===== src/rtl/matmul_pkg.sv =====
// Shared types and fixed-point helpers for the sequential matrix-vector multiplier.
// Rounding/saturation is written at a generic 128-bit width and sliced by callers.
package matmul_pkg;

  typedef enum logic [1:0] {ST_IDLE, ST_MAC, ST_DONE} state_t;

  localparam int FX_MAXW = 128;

  typedef struct packed {
    logic [FX_MAXW-1:0] val;
    logic               ovf;
  } fx_res_t;

  function automatic int acc_width(input int width, input int cols);
    return 2 * width + $clog2(cols);
  endfunction

  // Round half up, arithmetic shift by frac, then clamp or wrap into width bits.
  function automatic fx_res_t fx_round_sat(input logic signed [FX_MAXW-1:0] acc,
                                           input int width, input int frac, input bit sat);
    logic signed [FX_MAXW-1:0] one;
    logic signed [FX_MAXW-1:0] rnd;
    logic signed [FX_MAXW-1:0] hi;
    logic signed [FX_MAXW-1:0] lo;
    fx_res_t res;
    one = {{(FX_MAXW-1){1'b0}}, 1'b1};
    rnd = acc;
    if (frac > 0) rnd = acc + (one <<< (frac - 1));
    rnd = rnd >>> frac;
    hi  = (one <<< (width - 1)) - one;
    lo  = -(one <<< (width - 1));
    res.ovf = (rnd > hi) || (rnd < lo);
    if (res.ovf && sat) res.val = (rnd > hi) ? hi : lo;
    else                res.val = rnd;
    return res;
  endfunction

endpackage


===== src/rtl/fx_mac_unit.sv =====
// Signed multiply-accumulate with clear/enable; finalise output is combinational
// on acc + current product so the last term of a row is included in its result.
module fx_mac_unit
  import matmul_pkg::*;
#(
  parameter int WIDTH    = 32,
  parameter int FRAC     = 8,
  parameter int COLS     = 2,
  parameter int SATURATE = 1
) (
  input  logic             clk,
  input  logic             reset,
  input  logic             i_clr,
  input  logic             i_en,
  input  logic [WIDTH-1:0] i_a,
  input  logic [WIDTH-1:0] i_b,
  output logic [WIDTH-1:0] o_fin_dat,
  output logic             o_fin_ovf
);

  localparam int AW = acc_width(WIDTH, COLS);

  logic signed [AW-1:0]      r_acc;
  logic signed [2*WIDTH-1:0] w_prod;
  logic signed [AW-1:0]      w_sum;
  fx_res_t                   w_res;
  logic                      w_unused;

  assign w_prod    = (2*WIDTH)'($signed(i_a)) * (2*WIDTH)'($signed(i_b));
  assign w_sum     = r_acc + AW'(w_prod);
  assign w_res     = fx_round_sat(FX_MAXW'(w_sum), WIDTH, FRAC, SATURATE != 0);
  assign o_fin_dat = w_res.val[WIDTH-1:0];
  assign o_fin_ovf = w_res.ovf;
  assign w_unused  = ^w_res.val;

  always_ff @(posedge clk or posedge reset) begin
    if (reset)     r_acc <= '0;
    else if (i_clr) r_acc <= '0;
    else if (i_en)  r_acc <= w_sum;
  end

endmodule


===== src/rtl/seq_matrix_multiplier.sv =====
// Sequential fixed-point matrix x vector: one MAC per clock, start/busy/done handshake,
// results and sticky overflow published together on the final MAC edge.
module seq_matrix_multiplier
  import matmul_pkg::*;
#(
  parameter int WIDTH    = 32,
  parameter int FRAC     = 8,
  parameter int ROWS     = 2,
  parameter int COLS     = 2,
  parameter int SATURATE = 1
) (
  input  logic             clk,
  input  logic             reset,
  input  logic             start,
  input  logic [WIDTH-1:0] vectorin  [COLS],
  input  logic [WIDTH-1:0] matrixin  [ROWS][COLS],
  output logic             busy,
  output logic             done,
  output logic [WIDTH-1:0] vectorout [ROWS],
  output logic             overflow
);

  localparam int RW = (ROWS > 1) ? $clog2(ROWS) : 1;
  localparam int CW = (COLS > 1) ? $clog2(COLS) : 1;
  localparam logic [RW-1:0] LAST_R = RW'(ROWS - 1);
  localparam logic [CW-1:0] LAST_C = CW'(COLS - 1);

  state_t           r_state;
  logic [RW-1:0]    r_row;
  logic [CW-1:0]    r_col;
  logic [WIDTH-1:0] r_vec   [COLS];
  logic [WIDTH-1:0] r_mat   [ROWS][COLS];
  logic [WIDTH-1:0] r_stage [ROWS];
  logic             r_ovf_int;

  logic             w_en;
  logic             w_clr;
  logic             w_last_col;
  logic             w_last_row;
  logic [WIDTH-1:0] w_fin_dat;
  logic             w_fin_ovf;

  assign w_en       = (r_state == ST_MAC);
  assign w_last_col = (r_col == LAST_C);
  assign w_last_row = (r_row == LAST_R);
  assign w_clr      = ((r_state == ST_IDLE) && start) || (w_en && w_last_col);

  fx_mac_unit #(
    .WIDTH(WIDTH), .FRAC(FRAC), .COLS(COLS), .SATURATE(SATURATE)
  ) u_mac (
    .clk       (clk),
    .reset     (reset),
    .i_clr     (w_clr),
    .i_en      (w_en),
    .i_a       (r_mat[r_row][r_col]),
    .i_b       (r_vec[r_col]),
    .o_fin_dat (w_fin_dat),
    .o_fin_ovf (w_fin_ovf)
  );

  always_ff @(posedge clk or posedge reset) begin
    if (reset) begin
      r_state   <= ST_IDLE;
      busy      <= 1'b0;
      done      <= 1'b0;
      overflow  <= 1'b0;
      r_ovf_int <= 1'b0;
      r_row     <= '0;
      r_col     <= '0;
      for (int c = 0; c < COLS; c++) r_vec[c] <= '0;
      for (int r = 0; r < ROWS; r++) begin
        r_stage[r]   <= '0;
        vectorout[r] <= '0;
        for (int c = 0; c < COLS; c++) r_mat[r][c] <= '0;
      end
    end else begin
      case (r_state)
        ST_IDLE: begin
          done <= 1'b0;
          if (start) begin
            r_vec     <= vectorin;
            r_mat     <= matrixin;
            r_row     <= '0;
            r_col     <= '0;
            r_ovf_int <= 1'b0;
            busy      <= 1'b1;
            r_state   <= ST_MAC;
          end
        end
        ST_MAC: begin
          if (w_last_col) begin
            r_col          <= '0;
            r_stage[r_row] <= w_fin_dat;
            r_ovf_int      <= r_ovf_int | w_fin_ovf;
            if (w_last_row) begin
              // Staged rows and the row finishing now go out in the same edge.
              for (int r = 0; r < ROWS; r++)
                vectorout[r] <= (r == ROWS - 1) ? w_fin_dat : r_stage[r];
              overflow <= r_ovf_int | w_fin_ovf;
              busy     <= 1'b0;
              done     <= 1'b1;
              r_row    <= '0;
              r_state  <= ST_DONE;
            end else begin
              r_row <= r_row + 1'b1;
            end
          end else begin
            r_col <= r_col + 1'b1;
          end
        end
        ST_DONE: begin
          done    <= 1'b0;
          r_state <= ST_IDLE;
        end
        default: r_state <= ST_IDLE;
      endcase
    end
  end

endmodule


===== config.mk =====
export PLATFORM = asap7
export DESIGN_NAME = seq_matrix_multiplier
export DESIGN_NICKNAME = d
export VERILOG_FILES = /design/src/rtl/matmul_pkg.sv /design/src/rtl/fx_mac_unit.sv /design/src/rtl/seq_matrix_multiplier.sv
export SDC_FILE = /design/constraint.sdc
export NUM_CORES = 2
export LEC_CHECK = 0
export BUFFER_PORTS_ARGS = -buffer_cell BUFx4_ASAP7_75t_R
export CAP_MARGIN = 0
export CELL_PAD_IN_SITES_DETAIL_PLACEMENT = 2
export CELL_PAD_IN_SITES_GLOBAL_PLACEMENT = 2
export CORE_MARGIN = 2.5
export CORE_UTILIZATION = 38
export CORNER = BC
export CTS_BUF_LIST = BUFx8_ASAP7_75t_R
export CTS_CLUSTER_DIAMETER = 10
export CTS_CLUSTER_SIZE = 14
export DETAILED_ROUTE_END_ITERATION = 6
export PLACE_DENSITY = 0.86
export SETUP_SLACK_MARGIN = 5.0
export SLEW_MARGIN = 20
export SYNTH_ARGS = -nofsm -noshare
export SYNTH_HDL_FRONTEND = slang
export SYNTH_SLANG_ARGS = --single-unit

===== constraint.sdc =====
# times in ps, capacitances in fF
create_clock -name clk -period 1210 [get_ports clk]
set_clock_uncertainty 20 [all_clocks]
set_input_delay 60.5 -clock clk [delete_from_list [all_inputs] [get_ports clk]]
set_output_delay 60.5 -clock clk [all_outputs]
set_load 2 [all_outputs]

==> results.json <==
{
  "maxCapViolCount": 0,
  "routed_wl_mm": 32.5,
  "start_kind": "register",
  "drive_gt1_share_pct": 38.8,
  "cpMostUsedCell": "FAx1",
  "path_class": "reg2reg",
  "hold_viol_final": 0,
  "num_rows": 173,
  "insertion_delay_ps": 76,
  "grt.overflow.total": 0,
  "post_drt_wl_per_cell_um": 3.74,
  "viasPerCell": 7.89,
  "setup_tns_ps": -3078,
  "tightest_slew_ps": 306,
  "cts_tree": "built",
  "cp-end-kind": "register",
  "die-width_um": 52.2,
  "grt_pass1_vias": 64300,
  "max_slew_margin_pct": 4.31,
  "worstHoldStart": "matrixin[4]",
  "final_antenna_net_count": 0,
  "synth_top_cell_by_area": "FAx1",
  "period_share_pct": 105,
  "synth_top_area_share_pct": 26.4,
  "grt_max_degree": 111,
  "crit_path_top_delay_cell": "FAx1",
  "ioPinCount": 262,
  "pre_cts_slack_ps": -58.2,
  "gp_congestion": 0.610,
  "violations": "negative setup slack",
  "fmax_mhz": 791,
  "netlist_area_um2": 845,
  "status": "finished with violations",
  "cts_made_buffers": 37,
  "crit_start": "r_col",
  "grt_pass1_wl_mm": 40.2,
  "nFillCells": 13600,
  "drc_errors": 0,
  "fin_ws_ps": -54.5,
  "rsz0062_at_grt": "true",
  "ys_types": 52,
  "cts_root_buf": "BUFx8",
  "drt_first_pass_iters": 7,
  "port_buffers": 261,
  "ff_latch_area_um2": 137,
  "drv_slew": 0,
  "required_ps": 1243,
  "cts.sinks": 361,
  "multi_input_area_um2": 604,
  "critical_path_peak_fanout": 36,
  "die_area_um2": 2720,
  "cp_slowest_stage_delay_ps": 70,
  "yosysWarnings": 1,
  "h-tree-depth": 2,
  "fin_crit_ps": 1265,
  "final_common_cell": "INVx1",
  "cp_top_family": "adder cells",
  "hold_path.class": "in2reg",
  "final_cell_mix": "1827 x INVx1, 1092 x FAx1, 849 x AND2x2, 586 x NAND2x1",
  "critPathBufInv": 15,
  "hpwl_mm": 20.1,
  "area_growth_pct": 13.7,
  "core_area_um2": 2200,
  "synthTopCellsByArea": "FAx1 26%, DFFASRHQNx1 16%, INVx1 9.5%",
  "syn_inst": 7149,
  "syn_area_per_cell_um2": 0.118,
  "worstPathArrival_ps": 1298,
  "setup_viol": 64,
  "initial_core_util_pct": 38.4,
  "cts.clk_slew.worst_paths_ps": 18,
  "cts_max_path_buffers": 3,
  "r2r-start": "r_col",
  "first_iter_violations": 1256,
  "n_antenna_cell": 0,
  "ys_ff_latch": 361,
  "vias": 68700,
  "grt_use_total_pct": 11.8,
  "seq_area_frac_synth_pct": 16.2,
  "synthArstFlopShare_pct": 100,
  "ys.flop_type": "DFFASRHQNx1",
  "fp.dieH_um": 52.2,
  "nNetsFinal": 9551
}
-- flip-flops by register name, summed over array words and instances (netlist names) --
name	flops
r_mat	128
r_stage	32
r_row	1
busy	1
r_col	1
vectorout	64
u_mac.r_acc	65
r_vec	64
r_ovf_int	1
done	1
overflow	1
r_state	2
-- synth_stat cells (all sizes together), types with 7 or more instances --
master     count
NOR2         135
MAJ           96
AND5          22
OR3           63
XOR2         205
AO32           7
AOI22         56
AO22          36
AOI21         61
XNOR2        290
AND4          42
AO211         15
INV         1830
OAI21        100
OR2          135
OAI22         25
AND3         100
BUF          353
AOI211        16
AO21         176
FA          1092
DFFASRHQN    361
OA211         76
AO221         12
NAND2        621
NAND3         16
NOR3          11
OA21         308
AND2         866
-- worst paths after layout --
kind,to,depth (start not counted),slack [ps]
max,r_stage[33],44,-55
max in group asynchronous,r_mat[100],6,965
min reg2reg,vectorout[24],1,20
max reg2reg,r_stage[33],44,-55
min,r_mat[4],4,6
min in group asynchronous,u_mac.r_acc[0],3,17
-- layer usage --
metal | vias up | routed length (µm) | track usage [%]
M7 | - | 21 | 0
M6 | 8 | 14 | 0
M5 | 16 | 1630 | 2.32
M2 | 41400 | 9340 | 24.6
M4 | 905 | 3500 | 2.59
M1 | 20600 | - | -
M3 | 5755 | 18000 | 27.3
-- stage by stage --
step | hold slack (ps) | utilization [%] | cell area (µm²) | std cells
floorplan | 17.2 | - | 861 | 7509
global placement | 18.4 | 40.7 | 895 | 8069
detailed placement | 18.7 | 40.7 | 895 | 8069
CTS | 0.266 | 42.5 | 934 | 8512
global route | 1.36 | 43.7 | 961 | 8710
finish | 6.25 | 43.7 | 961 | 8710
-- logic make-up (layout without fill, tap and decap cells) --
group           after synthesis  count (layout)  synth area share, %
buf+inv                    2183            2951                 12.7
simple gates               2018            2018                 21.6
fa+ha+maj                  1188            1188                 27.9
compound gates              903             903                 12.2
xor+xnor                    495             495                 9.40
flops                       361             361                 16.2
other cells                   1             361              0.00518
-- timing repair --
action | in CTS | in global routing
gates resized for setup | 20 | 155
endpoints found under the setup margin | 64 | 66
hold endpoints to repair | 216 | 0
setup buffers | 35 | 180
pin swaps | 33 | 223
hold buffers | 353 | 0
gates cloned | 3 | 13
-- layout make-up --
type | count | area share (%)
flip-flops and latches | 361 | 14.2
inverters | 1830 | 8.35
multi-input cells | 4604 | 62.9
clock buffers | 38 | 0.692
clock inverters | 14 | 0.278
repair buffers | 1068 | 10.6
tie cells | 361 | 1.64
repair inverters | 1 | 0.0106
well taps | 433 | 1.31
-- worst min-delay path, stage by stage --
cell	delay (ps)
BUFx2	11
BUFx4	17
OR2x2	16
OA21x2	11
Power is not shown: default switching activity piles up to over one toggle a cycle in this logic, so the estimate is an artifact.
